===== config.mk =====
export PLATFORM = ihp-sg13g2
export DESIGN_NAME = ssp_uart_arbiter
export DESIGN_NICKNAME = d
export VERILOG_FILES = /design/src/rtl/ssp_arb_pkg.sv /design/src/rtl/rr_arb2.sv /design/src/rtl/ssp_uart_arbiter.sv
export SDC_FILE = /design/constraint.sdc
export NUM_CORES = 1
export LEC_CHECK = 0
export CORE_ASPECT_RATIO = 0.75
export CORE_MARGIN = 22
export CORE_UTILIZATION = 50
export DETAILED_ROUTE_END_ITERATION = 8
export DONT_BUFFER_PORTS = 1
export PLACE_DENSITY = 0.8
export SYNTH_ARGS = -nofsm -noshare
export SYNTH_HDL_FRONTEND = slang
export SYNTH_HIERARCHICAL = 1
export SYNTH_SLANG_ARGS = --single-unit

===== constraint.sdc =====
create_clock -name Clk -period 1.15 [get_ports Clk]
set_input_delay 0 -clock Clk [delete_from_list [all_inputs] [get_ports Clk]]
set_output_delay 0 -clock Clk [all_outputs]
set_load 0.01 [all_outputs]

===== src/rtl/ssp_arb_pkg.sv =====
// rtl/ssp_arb_pkg.sv - shared types and widths for the ssp_uart register-port arbiter
package ssp_arb_pkg;

    localparam int SSP_AW = 3;
    localparam int SSP_DW = 12;

    typedef enum logic [1:0] {
        IDLE   = 2'd0,
        SETUP  = 2'd1,
        ACCESS = 2'd2,
        DONE   = 2'd3
    } state_t;

    typedef struct packed {
        logic              wnr;
        logic [SSP_AW-1:0] addr;
        logic [SSP_DW-1:0] wdata;
    } ssp_req_t;

endpackage


===== src/rtl/rr_arb2.sv =====
// rtl/rr_arb2.sv - combinational 2-way round-robin picker; a tie goes to the port that did not win last
module rr_arb2 (
    input  logic [1:0] req,
    input  logic       last,
    output logic [1:0] win
);

    assign win[0] = req[0] & (~req[1] | last);
    assign win[1] = req[1] & (~req[0] | ~last);

endmodule


===== src/rtl/ssp_uart_arbiter.sv =====
// rtl/ssp_uart_arbiter.sv - shares the ssp_uart register port between host config (0) and streamer (1)
module ssp_uart_arbiter
    import ssp_arb_pkg::*;
#(
    parameter int SETUP_CYCLES = 1,
    parameter int AW           = SSP_AW,
    parameter int DW           = SSP_DW
) (
    input  logic            Clk,
    input  logic            Rst_n,
    input  logic [1:0]      req_i,
    input  logic [1:0]      wnr_i,
    input  logic [2*AW-1:0] addr_i,
    input  logic [2*DW-1:0] wdata_i,
    output logic [1:0]      gnt_o,
    output logic [1:0]      done_o,
    output logic [DW-1:0]   rdata_o,
    output logic            busy_o,
    output logic            SSP_SSEL,
    output logic [AW-1:0]   SSP_RA,
    output logic            SSP_WnR,
    output logic [DW-1:0]   SSP_DI,
    output logic            SSP_EOC,
    input  logic [DW-1:0]   SSP_DO
);

    state_t          r_state;
    logic            r_last;
    logic            r_owner;
    logic [3:0]      r_cnt;
    logic            r_ssel;
    logic            r_eoc;
    logic [AW-1:0]   r_ra;
    logic            r_wnr;
    logic [DW-1:0]   r_di;
    logic [DW-1:0]   r_rdata;
    logic [1:0]      r_done;

    logic [1:0]      w_win;
    logic            w_sel;
    logic            w_wnr;
    logic [AW-1:0]   w_addr;
    logic [DW-1:0]   w_wdata;

    rr_arb2 u_rr_arb2 (
        .req  (req_i),
        .last (r_last),
        .win  (w_win)
    );

    assign w_sel   = w_win[1];
    assign w_wnr   = w_sel ? wnr_i[1] : wnr_i[0];
    assign w_addr  = w_sel ? addr_i[2*AW-1:AW] : addr_i[AW-1:0];
    assign w_wdata = w_sel ? wdata_i[2*DW-1:DW] : wdata_i[DW-1:0];

    // Grant is a same-cycle decode of the IDLE pick; held off while reset is asserted
    assign gnt_o    = (r_state == IDLE && Rst_n) ? w_win : 2'b00;
    assign done_o   = r_done;
    assign rdata_o  = r_rdata;
    assign busy_o   = (r_state != IDLE);
    assign SSP_SSEL = r_ssel;
    assign SSP_EOC  = r_eoc;
    assign SSP_RA   = r_ra;
    assign SSP_WnR  = r_wnr;
    assign SSP_DI   = r_di;

    always_ff @(posedge Clk or negedge Rst_n) begin
        if (!Rst_n) begin
            r_state <= IDLE;
            r_last  <= 1'b1;
            r_owner <= 1'b0;
            r_cnt   <= 4'd0;
            r_ssel  <= 1'b0;
            r_eoc   <= 1'b0;
            r_ra    <= '0;
            r_wnr   <= 1'b0;
            r_di    <= '0;
            r_rdata <= '0;
            r_done  <= 2'b00;
        end else begin
            case (r_state)
                IDLE: begin
                    r_done <= 2'b00;
                    if (|w_win) begin
                        r_owner <= w_sel;
                        r_last  <= w_sel;
                        r_ra    <= w_addr;
                        r_wnr   <= w_wnr;
                        r_di    <= w_wnr ? w_wdata : '0;
                        r_cnt   <= 4'(SETUP_CYCLES - 1);
                        r_ssel  <= 1'b1;
                        r_state <= SETUP;
                    end
                end
                SETUP: begin
                    if (r_cnt == 4'd0) begin
                        r_eoc   <= 1'b1;
                        r_state <= ACCESS;
                    end else begin
                        r_cnt <= r_cnt - 4'd1;
                    end
                end
                ACCESS: begin
                    r_eoc  <= 1'b0;
                    r_ssel <= 1'b0;
                    if (!r_wnr) begin
                        r_rdata <= SSP_DO;
                    end
                    r_done  <= r_owner ? 2'b10 : 2'b01;
                    r_state <= DONE;
                end
                DONE: begin
                    r_done  <= 2'b00;
                    r_state <= IDLE;
                end
                default: r_state <= IDLE;
            endcase
        end
    end

    a_eoc_ssel: assert property (@(posedge Clk) disable iff (!Rst_n) SSP_EOC |-> SSP_SSEL);
    a_gnt_1h:   assert property (@(posedge Clk) disable iff (!Rst_n) $onehot0(gnt_o));
    a_done_1h:  assert property (@(posedge Clk) disable iff (!Rst_n) $onehot0(done_o));
    a_gnt_idle: assert property (@(posedge Clk) disable iff (!Rst_n) (gnt_o != 2'b00) |-> (r_state == IDLE));

endmodule


# After elaboration in Yosys (flattened, before gate mapping)
# Index checks and enable logic that the tools add are counted.
# Widths: inputs -> output; s select.
[totals]
ff_bits = 40
latchBits = 0
mem_bits_rw = 0
romBits = 0
input_bits = 48
elab_cells = 59
n_memories = 0
[classes]
n_addsub = 1
multipliers = 0
n_div = 0
n_lt_le_gt_ge = 0
eq_ne = 6
shifts = 0
n_mux = 17
n_bitwise = 8
n_reduce_logical = 16
[ops]
columns = ["cell", "n"]
rows = [
  ["$mux 12", 2],
  ["$reduce_and 2->1", 5],
  ["$reduce_bool 2->1", 5],
  ["$mux 2", 4],
  ["$mux 4", 2],
  ["$pmux 2 s4", 1],
  ["$pmux 4 s2", 1],
  ["$eq 2x2->1 const B", 2],
  ["$logic_not 4->1", 1],
  ["$ne 2x2->1 const B", 2],
  ["$not 1->1", 4],
  ["$pmux 1 s2", 2],
  ["$pmux 2 s2", 1],
  ["$reduce_or 2->1", 2],
  ["$sub 4x1->4 const B", 1],
  ["$mux 1", 3],
  ["$mux 3", 1],
  ["$reduce_and 3->1", 1],
  ["$and 1x1->1", 2],
  ["$eq 2x1->1 const B", 1],
  ["$logic_not 2->1", 1],
  ["$ne 2x1->1 const B", 1],
  ["$or 1x1->1", 2],
  ["$logic_and 1x1->1", 1],
]

# Longest topological paths before layout
# Gate-level depths: netlist (run 1).
[logic_depth]
word_depth = 6
depth_mapped = 7
depth_no_buf = 6

# Modules after synthesis
# Netlist (run 1), hierarchy kept.
[modules_own_cells]
columns = ["mod", "n_inst", "cells_each", "area_per_inst_um2"]
rows = [
  ["ssp_uart_arbiter", 1, 165, 3285.9],
  ["rr_arb2", 1, 4, 32.7],
]

# Worst setup path after synthesis (run 1)
# Ideal clock, no wire load.
[synth_timing]
path_kind = "register to register"
startpoint = "reg r_last"
endpoint = "reg r_di[0], in the netlist SSP_DI[0]"
setup_time_ps = 128
t_arrival_ps = 823
required_time_ps = 1022
slack_ps = 199
path_stages_with_launch = 7
cell_sequence = "dfrbpq_1 -> inv_1 -> a21oi_1 -> buf_2 -> buf_1 -> a21oi_1 -> o21ai_1"
[synth_via]
elab_chain_len = 5
elab_cells_between_ends = 10
[synth_lines]
columns = ["element", "line", "source"]
rows = [
  ["start, declared", "ssp_uart_arbiter.sv:28", "logic r_last;"],
  ["start signal, assigned", "ssp_uart_arbiter.sv:86", "r_last <= w_sel;"],
  ["$not 1->1 *", "rr_arb2.sv:9", "assign win[1] = req[1] & (~req[0] | ~last);"],
  ["$or 1x1->1 *", "rr_arb2.sv:9", ""],
  ["$and 1x1->1 *", "rr_arb2.sv:9", ""],
  ["via w_win[1]", "ssp_uart_arbiter.sv:39", "logic [1:0] w_win;"],
  ["$mux 12 (tied with other cells)", "ssp_uart_arbiter.sv:54", "assign w_wdata = w_sel ? wdata_i[2*DW-1:DW] : wdata_i[DW-1:0];"],
  ["$mux 12 or $reduce_and 2->1 (tied branches)", "n/a", ""],
  ["end signal, assigned", "ssp_uart_arbiter.sv:89", "r_di <= w_wnr ? w_wdata : '0;"],
  ["end, declared", "ssp_uart_arbiter.sv:35", "logic [DW-1:0] r_di;"],
]
# Mark *: on every way through the listed nets, which the timed path passes. The rest lies on a longest branch.
# A chain may end at the register's enable or synchronous reset.

# Worst setup path in the final report (run 1)
[layout_timing]
startpoint = "reg r_last"
endpoint = "reg r_di[10], in the netlist SSP_DI[10]"
[layout_via]
elab_cells_between_ends = 10
[layout_lines]
columns = ["element", "line", "source"]
rows = [
  ["$or 1x1->1", "rr_arb2.sv:8", "assign win[0] = req[0] & (~req[1] | last);"],
  ["$and 1x1->1", "rr_arb2.sv:8", ""],
  ["via w_win[0]", "ssp_uart_arbiter.sv:39", ""],
  ["$reduce_or 2->1", "ssp_uart_arbiter.sv:84", "if (|w_win) begin"],
  ["$reduce_and 2->1 (no line)", "n/a", ""],
]
# The timed path passes the listed nets, and every way through them passes these cells.

==> summary.txt, run 1 <==
Diode count: 0
WL Metal2: 4300 um
Fmax: 0.914 GHz
Worst r2r src: r_last
Startpoint types: flip-flop
Tap Cells: 0
Logic pwr share: 23.3%
Synthesized area per cell: 19.6 um2
DR WL Metal3: 3490 um
Post-synthesis simple-gate area fraction: 12.1%
R2R depth: 7
Worst Tran Pin Value: 280 ps
Cell variety after synth: 25
Switching Fraction: 26.1%
Rows: 18
Multi-input logic area: 0.00123 mm2
Sequential element share of the synthesized area: 59.0%
Inserted Clock Buffers: 9
Critical Path Source: r_last
Die Height: 115 um
Num ports: 83
Share of layout cells above drive strength 1: 10.0%
Vias: 1577
Gr usage total: 7.34%
Critical path type: reg2reg
Largest family of logic cells by synthesized area: compound AO/OA/AOI/OAI gates
Maximum vdd drop: 7250 uV
CTS max path bufs: 2
Leak Pwr: 0.173 uW
First-pass GRT wire length: 12000 um
Root Driver: buf_4
Hold path start: addr_i[1]
Worst Hold Depth: 2
Power density cells: 1140 mW/mm2
Largest net degree at the start of global routing: 43
TritonCTS clock tree: done
Hold EP: SSP_RA[1]
Die area: 0.0158 mm2
P&R area growth vs syn: 27.9%
PortBufs: 0
Failing checks: max-fanout violations
H-tree levels: 3
Die X: 138 um
Net Switching: 1260 uW
Fin worst setup slack: 55.8 ps
TNS Setup: 0 ps
Critical-path cell list: inv_1, nand2b_1, and2_1, nand3b_1, a21o_2, buf_4, o21ai_1
Part of the power in registers: 64.6%
Pre-CTS WS: 52.2 ps
Layout fillers: 271
CP max stage delay: 170 ps
R2R Setup Slk: 60 ps
Worst r2r dst: SSP_DI[10]
Crit path arrival time: 1170 ps
Worst Hold Class: in2reg
Crit path buf inv count: 2
Final GP Congestion: 0.611
Max-fanout violation count: 1
Max-slew headroom: 88.8%
CP endpoint kind: flip-flop
Net count, final: 280
Area leader, netlist: dfrbpq_1
Max_cap viols: 0
Worst-path clk slew: 40 ps
Fin. max-slew vios: 0
Post-synthesis compound-gate area fraction: 15.0%
#FFs+latches synth: 40
Total Wirelength: 8310 um
HPWL after DPL: 5690 um
Crit path max-delay cell type: dfrbpq_1
Hold Vio Cnt, Final: 0
Initial antenna violation count: 0
Clock latency on the worst-skew pair: 220 ps
Total power: 4820 uW
DRC viols: 0
Iteration count of the initial detailed-routing pass: 4
Synthesized instance count: 169
Antenna viol nets, final: 0
Wire length on Metal4: 500 um
Final Critical Period: 1090 ps
Starting Density: 52.1%
Share of the synthesized area in the top cell type: 59.0%
Vias in the first global route: 1549
Clock Power Share: 12.1%
Core ar.: 0.00637 mm2
Worst-path maximum fanout: 8
Post-Syn Area: 0.00332 mm2
Yosys warns: 4
Drt initial violations: 141
Average vias per placed instance: 6.86
Mux cell area share after synthesis: 9.84%
Tcrit/Tclk final: 95.1%
Final setup vio count: 0
Xor/xnor share of the synthesized area: 0%
Clock Skew: 2.74 ps
Delay-heaviest family, CP: simple AND/OR/NAND/NOR gates
Area occupied by registers: 0.00196 mm2
Status: finished with violations
Wire per inst: 36.1 um
Crit path required time: 1230 ps
P_int: 3560 uW
TritonCTS Sinks: 40
Synthesized Nets: 217
Largest cells by area after synthesis: dfrbpq_1 59%, mux2_1 9.8%, o21ai_1 9.8%
Gr ovfl total: 0
## cells in the final DEF, fill, tap and decap left out, drive strengths merged, types with 2 or more instances in the layout
cell	instances
and2	3
dlygate4sd3	42
and3	2
nand2b	3
nand2	7
dfrbpq	40
nor2b	13
a21o	2
or2	2
inv	7
o21ai	36
nor2	7
mux2	18
buf	26
a21oi	16
## layer usage
metal / global-route usage, % / share of wire, % / up-vias
Metal1: - / - / 742
Metal2: 19.2 / 52 / 767
Metal3: 10.7 / 42 / 66
Metal4: 0.966 / 6.0 / 2
Metal5: 0 / 0.14 / -
## synthesized netlist by cell type
cell type and count:
dfrbpq_1 40, o21ai_1 36, mux2_1 18, a21oi_1 16, nor2b_1 13, nand2_1 7
inv_1 6, nor2_2 4, and2_1 3, buf_2 3, nand2b_1 3, nor2_1 3
and3_1 2, buf_1 2, buf_8 2, or2_1 2, a21o_1 1, a21o_2 1
inv_4 1, nand3_1 1, nand3b_1 1, nor3_1 1, nor4_1 1, or3_1 1
or4_1 1
## worst register-to-register path, stage by stage, from the launching register on
cell and delay, ps:
dfrbpq_1 170, inv_1 60, nand2b_1 80, and2_1 130
nand3b_1 110, a21o_2 170, buf_4 110, o21ai_1 120
## sequential cells by signal, summed over array words and instances (netlist names)
register  cells
SSP_DI       12
SSP_EOC       1
SSP_RA        3
SSP_SSEL      1
SSP_WnR       1
done_o        2
r_cnt         4
r_last        1
r_owner       1
r_state       2
rdata_o      12
## power by group through the flow
stage                     Combinational (uW)  Clock (uW)  Sequential [uW]
final                                   1120         584             3110
after global routing                    1240         642             3180
after CTS                               1040         595             3130
after detailed placement                 945           0             3150
after global placement                   896           0             3130
after floorplan                          787           0             2990
## cell type report
type / count / area share [%]
clock buffer: 9 / 3.08
inverter: 7 / 1.03
multi-input combinational: 115 / 29.0
sequential: 40 / 46.2
timing repair buffer: 59 / 20.7
## cell families after synthesis
| family | Yosys count |
|---|---|
| flops | 40 |
| buf+inv | 14 |
| compound gates | 54 |
| mux | 18 |
| simple gates | 43 |
## stage by stage
stage               instance area, um2  util, %  hold WS [ps]  std cells
floorplan                         3320        -          74.8        169
global placement                  3340     52.4           121        174
detailed placement                3340     52.4           121        174
CTS                               4140     65.0          -117        224
global route                      4240     66.6          12.7        230
finish                            4240     66.6          13.0        230
## repair_timing
action                     in CTS  in global routing
gates resized for setup         1                  4
setup endpoints to repair       1                  9
setup buffers                   0                  4
hold buffers                   41                  2
hold endpoints to repair       67                 40
pin swaps                       0                  3
## worst max-delay path by stage
stage | endpoint | cells past startpoint
finish | SSP_DI[10] | 7
global route | SSP_DI[2] | 6
CTS | SSP_DI[1] | 7
detailed placement | SSP_RA[1] | 5
global placement | SSP_RA[0] | 5
floorplan | SSP_DI[0] | 6
No activity file was read; power rests on OpenSTA's default activity.
==> inputs of run 2 (changes only) <==
RECOVER_POWER = 50   (was unset)
SYNTH_HIERARCHICAL = unset   (was 1)
==> run 2 against run 1 <==
  * The run still ends with max-fanout violations unresolved
  * Critical path depth shrank 2
  * Hold slack lost 1.1 ps
  * Sequential share of layout area grew 2.6 points
  * Utilization shrank 3.9 points
  * Sequential power is essentially flat
  * Clock power shrank 0.7%
  * Register-to-register slack is essentially flat
  * Non-clock buffer count shrank 16
  * Final cell count shrank 13%
  * Largest power group unchanged
  * Highest routed layer is now Metal4
==> summary.txt, run 2 <==
Initial antenna violation count: 0 (unchanged)
Max_cap viols: 0 (unchanged)
Die Height: 115 um (+0.10%)
CP max stage delay: 240 ps (+70 ps)
Total Wirelength: 7600 um (-8.5%)
Rows: 18 (unchanged)
Synthesized instance count: 156 (-7.7%)
Delay-heaviest family, CP: simple AND/OR/NAND/NOR gates
P&R area growth vs syn: 20.7%
Largest net degree at the start of global routing: 43 (unchanged)
Crit path buf inv count: 1 (-1)
Vias in the first global route: 1380 (-11%)
Synth top cells by count: 40 x dfrbpq_1, 31 x mux2_1, 13 x a21o_1
Die area: 0.0159 mm2 (+0.21%)
Tcrit/Tclk final: 95.5% (+0.39 points)
Net count, final: 251 (-10%)
Clock latency on the worst-skew pair: 220 ps (about the same)
Most common cell in the netlist: dfrbpq_1
Sequential element share of the synthesized area: 58.9% (-0.19 points)
Synthesized area per cell: 21.3 um2 (+8.7%)
Max-fanout violation count: 1 (unchanged)
Critical-path cell list: nor2_2, nand2b_1, buf_1, and2_1, a21o_1
Worst-path maximum fanout: 7 (-1)
Clock Skew: 5.10 ps (+2.36 ps)
Post-Syn Area: 0.00333 mm2 (+0.33%)
Fin. max-slew vios: 0 (unchanged)
Gr usage total: 6.44% (-0.90 points)
Starting Density: 52.0% (-0.096 points)
Max-slew headroom: 78.3% (-11 points)
Fmax: 0.910 GHz (-0.41%)
Failing checks: max-fanout violations
Synth Flop Type: dfrbpq_1
Final setup vio count: 0 (unchanged)
Antenna viol nets, final: 0 (unchanged)
Die X: 138 um (+0.11%)
Synthesized Nets: 204 (-6.0%)
Crit path max-delay cell type: dfrbpq_1
#FFs+latches synth: 40 (unchanged)
Crit path arrival time: 1210 ps (+40 ps)
Area leader, netlist: dfrbpq_1
Largest cells by area after synthesis: dfrbpq_1 59%, mux2_1 17%, a21o_1 5.0%
CTS max path bufs: 2 (unchanged)
Core ar.: 0.00640 mm2 (+0.51%)
HPWL after DPL: 5470 um (-3.8%)
Average vias per placed instance: 6.79 (-1.0%)
Root Driver: buf_4
DP Cell Count: 158 (-9.2%)
H-tree levels: 3 (unchanged)
Leak Pwr: 0.178 uW (+3.1%)
Post-CTS Setup Inserts: 0 (unchanged)
Critical path type: reg2reg
Inserted Clock Buffers: 9 (unchanged)
Wire per inst: 37.8 um (+4.7%)
Cell variety after synth: 22 (-12%)
Share of layout cells above drive strength 1: 9.45% (-0.55 points)
Share of the synthesized area in the top cell type: 58.9% (-0.19 points)
Final Critical Period: 1100 ps (+4.51 ps)
Maximum vdd drop: 7380 uV (+1.8%)
Iteration count of the initial detailed-routing pass: 4 (unchanged)
Fin cells: 201 (-13%)
Crit path required time: 1260 ps (+30 ps)
Final GP Congestion: 0.624 (+2.0%)
Yosys warns: 1 (-3)
TritonCTS Sinks: 40 (unchanged)
First-pass GRT wire length: 10600 um (-12%)
R2R Setup Slk: 50 ps (about the same)
Gr ovfl total: 0 (unchanged)
Diode count: 0 (unchanged)
Total power: 4800 uW (-0.46%)
CP endpoint kind: flip-flop
Power density cells: 1190 mW/mm2 (+5.1%)
Worst Tran Pin Value: 545 ps (+264 ps)
Hold Vio Cnt, Final: 0 (unchanged)
Status: finished with violations
Drt initial violations: 102 (-28%)
Vias: 1364 (-14%)
Worst-path clk slew: 40 ps (about the same)
Tap Cells: 0 (unchanged)
PortBufs: 0 (unchanged)
Commonest non-fill, non-tap cells in the layout: 40 x dfrbpq_1, 33 x dlygate4sd3_1, 31 x mux2_1, 13 x a21o_1
TritonCTS clock tree: done
Num ports: 83 (unchanged)
Startpoint types: flip-flop
DRC viols: 0 (unchanged)
Most common cell after layout, fill and taps aside: dfrbpq_1
Worst Hold Class: in2reg
## run 2: cell count changes after synthesis, sizes merged, moves of 2 or more
| cell | before | now |
|---|---|---|
| a21o | 2 | 13 |
| mux2 | 18 | 31 |
| nor2b | 13 | 2 |
| a21oi | 16 | 1 |
| o21ai | 36 | 12 |
| nand3 | 1 | 5 |
| nor3 | 1 | 5 |
| and3 | 2 | 0 |
| and2 | 3 | 12 |
## run 2: layer usage
metal	wire length, um	GRT usage, %
Metal2	4670	19.4
Metal3	2630	8.17
Metal4	297	0
Metal5	0	0
## run 2: area by class of cell
type / count / area [um2]
fill: 313 / 2380
sequential: 40 / 1960
multi-input combinational: 102 / 1250
timing repair buffer: 43 / 642
clock buffer: 9 / 131
inverter: 7 / 39.9
## run 2: report_power, final
group | internal, uW | switching [uW] | total, uW
Sequential | 2690 | 413 | 3110
Clock | 286 | 293 | 580
Combinational | 631 | 479 | 1110
## run 2: worst reg2reg max path, delay by kind of cell, from the launching register on
kind            cells  stage delay (ps)
simple gates        3              470
compound gates      1              110
flops               1              240
buf+inv             1              170
## run 2: worst paths after layout
kind	startpoint	to	cells after the start
setup / recovery	r_state[0]	SSP_DI[9]	5
hold / removal	wdata_i[18]	SSP_DI[6]	2
setup reg to reg	r_state[0]	SSP_DI[9]	5
hold reg to reg	r_cnt[3]	r_cnt[3]	2
max in group asynchronous	Rst_n	SSP_DI[10]	2
min in group asynchronous	Rst_n	rdata_o[1]	2
## run 2: metrics by stage
stage / worst slack (ps) / TNS, ps / instance area, um2 / hold slack [ps] / utilization [%]
4_1_cts: 58.8 / 0 / 3860 / -117 / 60.3
3_5_place_dp: 78.1 / 0 / 3340 / 99.1 / 52.2
3_3_place_gp: 160 / 0 / 3340 / 100 / 52.2
6_report: 51.3 / 0 / 4020 / 11.9 / 62.8
5_1_grt: -17.4 / -70.4 / 4020 / -0.954 / 62.8
2_1_floorplan: 230 / 0 / 3330 / 68.4 / -
## run 2: cell families (layout without fill, tap and decap cells)
kind of cell | count (synthesis) | after routing | share of synthesized area (%)
AND/OR/NAND/NOR | 45 | 45 | 12.0
flip-flops | 40 | 40 | 58.9
multiplexers | 31 | 31 | 16.9
AO/OA/AOI/OAI | 26 | 26 | 8.50
buffers and inverters | 14 | 59 | 3.71
## run 2: what timing repair did
action,in CTS,in global routing
endpoints found under the setup margin,0,8
hold buffers,24,10
gates resized for setup,0,1
endpoints found under the hold margin,60,46
==> inputs of run 3 (changes only) <==
SYNTH_HIERARCHICAL = 1   (was unset)
==> run 3 against run 2 <==
  * The flow still finishes with violations (max-fanout violations)
  * Via count rose by 15%
  * Maximum frequency rose by 0.13%
  * Power rose by 0.34%
  * Sequential power barely moved
  * Die area fell by 0.21%
  * First-iteration DRC count rose by 43%
  * Global-route usage rose by 0.90 points
  * Utilization rose by 3.3 points
  * Non-clock buffer count rose by 16
  * Count of clock-buffer cells in the layout did not move
  * Critical path depth rose by 2
  * Sequential share of layout area fell by 2.2 points
==> summary.txt, run 3 (synthesis results as in run 1) <==
Status: finished with violations
Failing checks: max-fanout violations
Share of layout cells above drive strength 1: 10.0% (+0.55 points)
Clock latency on the worst-skew pair: 220 ps (about the same)
Hold Vio Cnt, Final: 0 (unchanged)
Hold EP: SSP_RA[1]
Worst-path clk slew: 40 ps (about the same)
Die X: 138 um (-0.11%)
Worst r2r dst: SSP_DI[10]
Die Height: 115 um (-0.10%)
Final setup vio count: 0 (unchanged)
Worst hold slack: 12.2 ps (+0.277 ps)
Root Driver: buf_4
Worst Hold Depth: 2 (unchanged)
Most common cell after layout, fill and taps aside: dlygate4sd3_1
Vias in the first global route: 1549 (+12%)
Clock Power Share: 12.2% (about the same)
Core ar.: 0.00637 mm2 (-0.51%)
Part of the power in registers: 64.7% (about the same)
Num ports: 83 (unchanged)
Inserted Clock Buffers: 9 (unchanged)
Net count, final: 280 (+12%)
Worst r2r src: r_last
Rows: 18 (unchanged)
R2R depth: 7 (+2)
WL Metal2: 4260 um (-8.9%)
Maximum vdd drop: 7250 uV (-1.8%)
Tap Cells: 0 (unchanged)
CTS max path bufs: 2 (unchanged)
Crit path arrival time: 1180 ps (-30 ps)
Final GP Congestion: 0.611 (-2.0%)
Highest metal used: Metal4
Crit path required time: 1230 ps (-30 ps)
Die area: 0.0158 mm2 (-0.21%)
TritonCTS Sinks: 40 (unchanged)
First-pass GRT wire length: 12000 um (+13%)
Gr usage total: 7.34% (+0.90 points)
Logic pwr share: 23.1% (about the same)
CP endpoint kind: flip-flop
PortBufs: 0 (unchanged)
Max-slew headroom: 78.1% (-0.12 points)
R2R Setup Slk: 50 ps (about the same)
Net Switching: 1260 uW (+6.2%)
Critical Path Source: r_last
Wire per inst: 36.0 um (-4.7%)
P_int: 3550 uW (-1.6%)
Switching Fraction: 26.2% (+1.4 points)
Iteration count of the initial detailed-routing pass: 4 (unchanged)
Power density cells: 1140 mW/mm2 (-4.2%)
Hold path start: addr_i[1]
Drt initial violations: 146 (+43%)
Fin. max-slew vios: 0 (unchanged)
H-tree levels: 3 (unchanged)
DR WL Metal3: 3490 um (+33%)
Worst-path maximum fanout: 8 (+1)
Max_cap viols: 0 (unchanged)
Total Wirelength: 8280 um (+9.0%)
Worst Hold Class: in2reg
Vias: 1569 (+15%)
Startpoint types: flip-flop
Diode count: 0 (unchanged)
Tcrit/Tclk final: 95.4% (-0.12 points)
Worst Tran Pin Value: 548 ps (+3.00 ps)
Final Critical Period: 1100 ps (-1.38 ps)
Fin cells: 230 (+14%)
Initial antenna violation count: 0 (unchanged)
DRC viols: 0 (unchanged)
P&R area growth vs syn: 26.8%
Layout fillers: 275 (-12%)
TritonCTS clock tree: done
Gr ovfl total: 0 (unchanged)
Leak Pwr: 0.173 uW (-2.6%)
Critical path type: reg2reg
Starting Density: 52.1% (+0.096 points)
Clock Skew: 3.70 ps (-1.40 ps)
Average vias per placed instance: 6.82 (+0.53%)
Commonest non-fill, non-tap cells in the layout: 42 x dlygate4sd3_1, 40 x dfrbpq_1, 36 x o21ai_1, 18 x mux2_1, 15 x a21oi_1
Largest net degree at the start of global routing: 43 (unchanged)
Wire length on Metal4: 532 um (+79%)
Antenna viol nets, final: 0 (unchanged)
Fmax: 0.911 GHz (+0.13%)
HPWL after DPL: 5690 um (+3.9%)
Max-fanout violation count: 1 (unchanged)
DP Cell Count: 174 (+10%)
run 3: power groups by stage:
stage | Combinational [uW] | Sequential [uW] | Clock (uW)
floorplan | 787 | 2990 | 0
finish | 1110 | 3110 | 587
global placement | 896 | 3130 | 0
global route | 1230 | 3180 | 642
CTS | 1040 | 3130 | 595
detailed placement | 945 | 3150 | 0
run 3: worst max-delay path, cell delays in order, from the launching register on:
cell      delay (ps)
dfrbpq_1         180
inv_1             60
nand2b_1          80
and2_1           130
nand3b_1         110
a21o_2           170
buf_4            110
o21ai_1          120
run 3: how the worst max path moves through the flow:
| stage | endpoint | slack [ps] | cells after the start |
|---|---|---|---|
| after global routing | SSP_DI[2] | -30 | 6 |
| after global placement | SSP_RA[0] | 120 | 5 |
| after CTS | SSP_DI[1] | 40 | 7 |
| after floorplan | SSP_DI[0] | 200 | 6 |
| after detailed placement | SSP_RA[1] | 50 | 5 |
| final | SSP_DI[10] | 50 | 7 |
run 3: final cells by class:
cell class	count	area, um2	share of cell area, %
inverters	7	43.5	1.03
repair buffers	59	842	20.0
multi-input cells	115	1230	29.3
clock buffers	9	131	3.10
flip-flops and latches	40	1960	46.6
run 3: timing repair:
action / in CTS / in global routing
setup buffers: 0 / 4
resized for setup: 1 / 4
hold endpoints to repair: 67 / 40
hold buffers: 41 / 2
endpoints found under the setup margin: 1 / 9
pin swaps: 0 / 3
run 3: layer usage:
metal / global-route usage [%] / vias to the layer above
Metal1: - / 744
Metal2: 19.2 / 760
Metal3: 10.7 / 65
Metal4: 0.966 / 0
Metal5: 0 / -
run 3: metrics by stage:
step	area (um2)	setup slack (ps)	setup TNS (ps)	utilization (%)	power, uW
6_report	4210	52.7	0	66.1	4810
5_1_grt	4210	-33.0	-33.0	66.1	5050
4_1_cts	4140	37.2	0	65.0	4770
3_5_place_dp	3340	52.2	0	52.4	4100
3_3_place_gp	3340	120	0	52.4	4030
2_1_floorplan	3320	199	0	-	3780
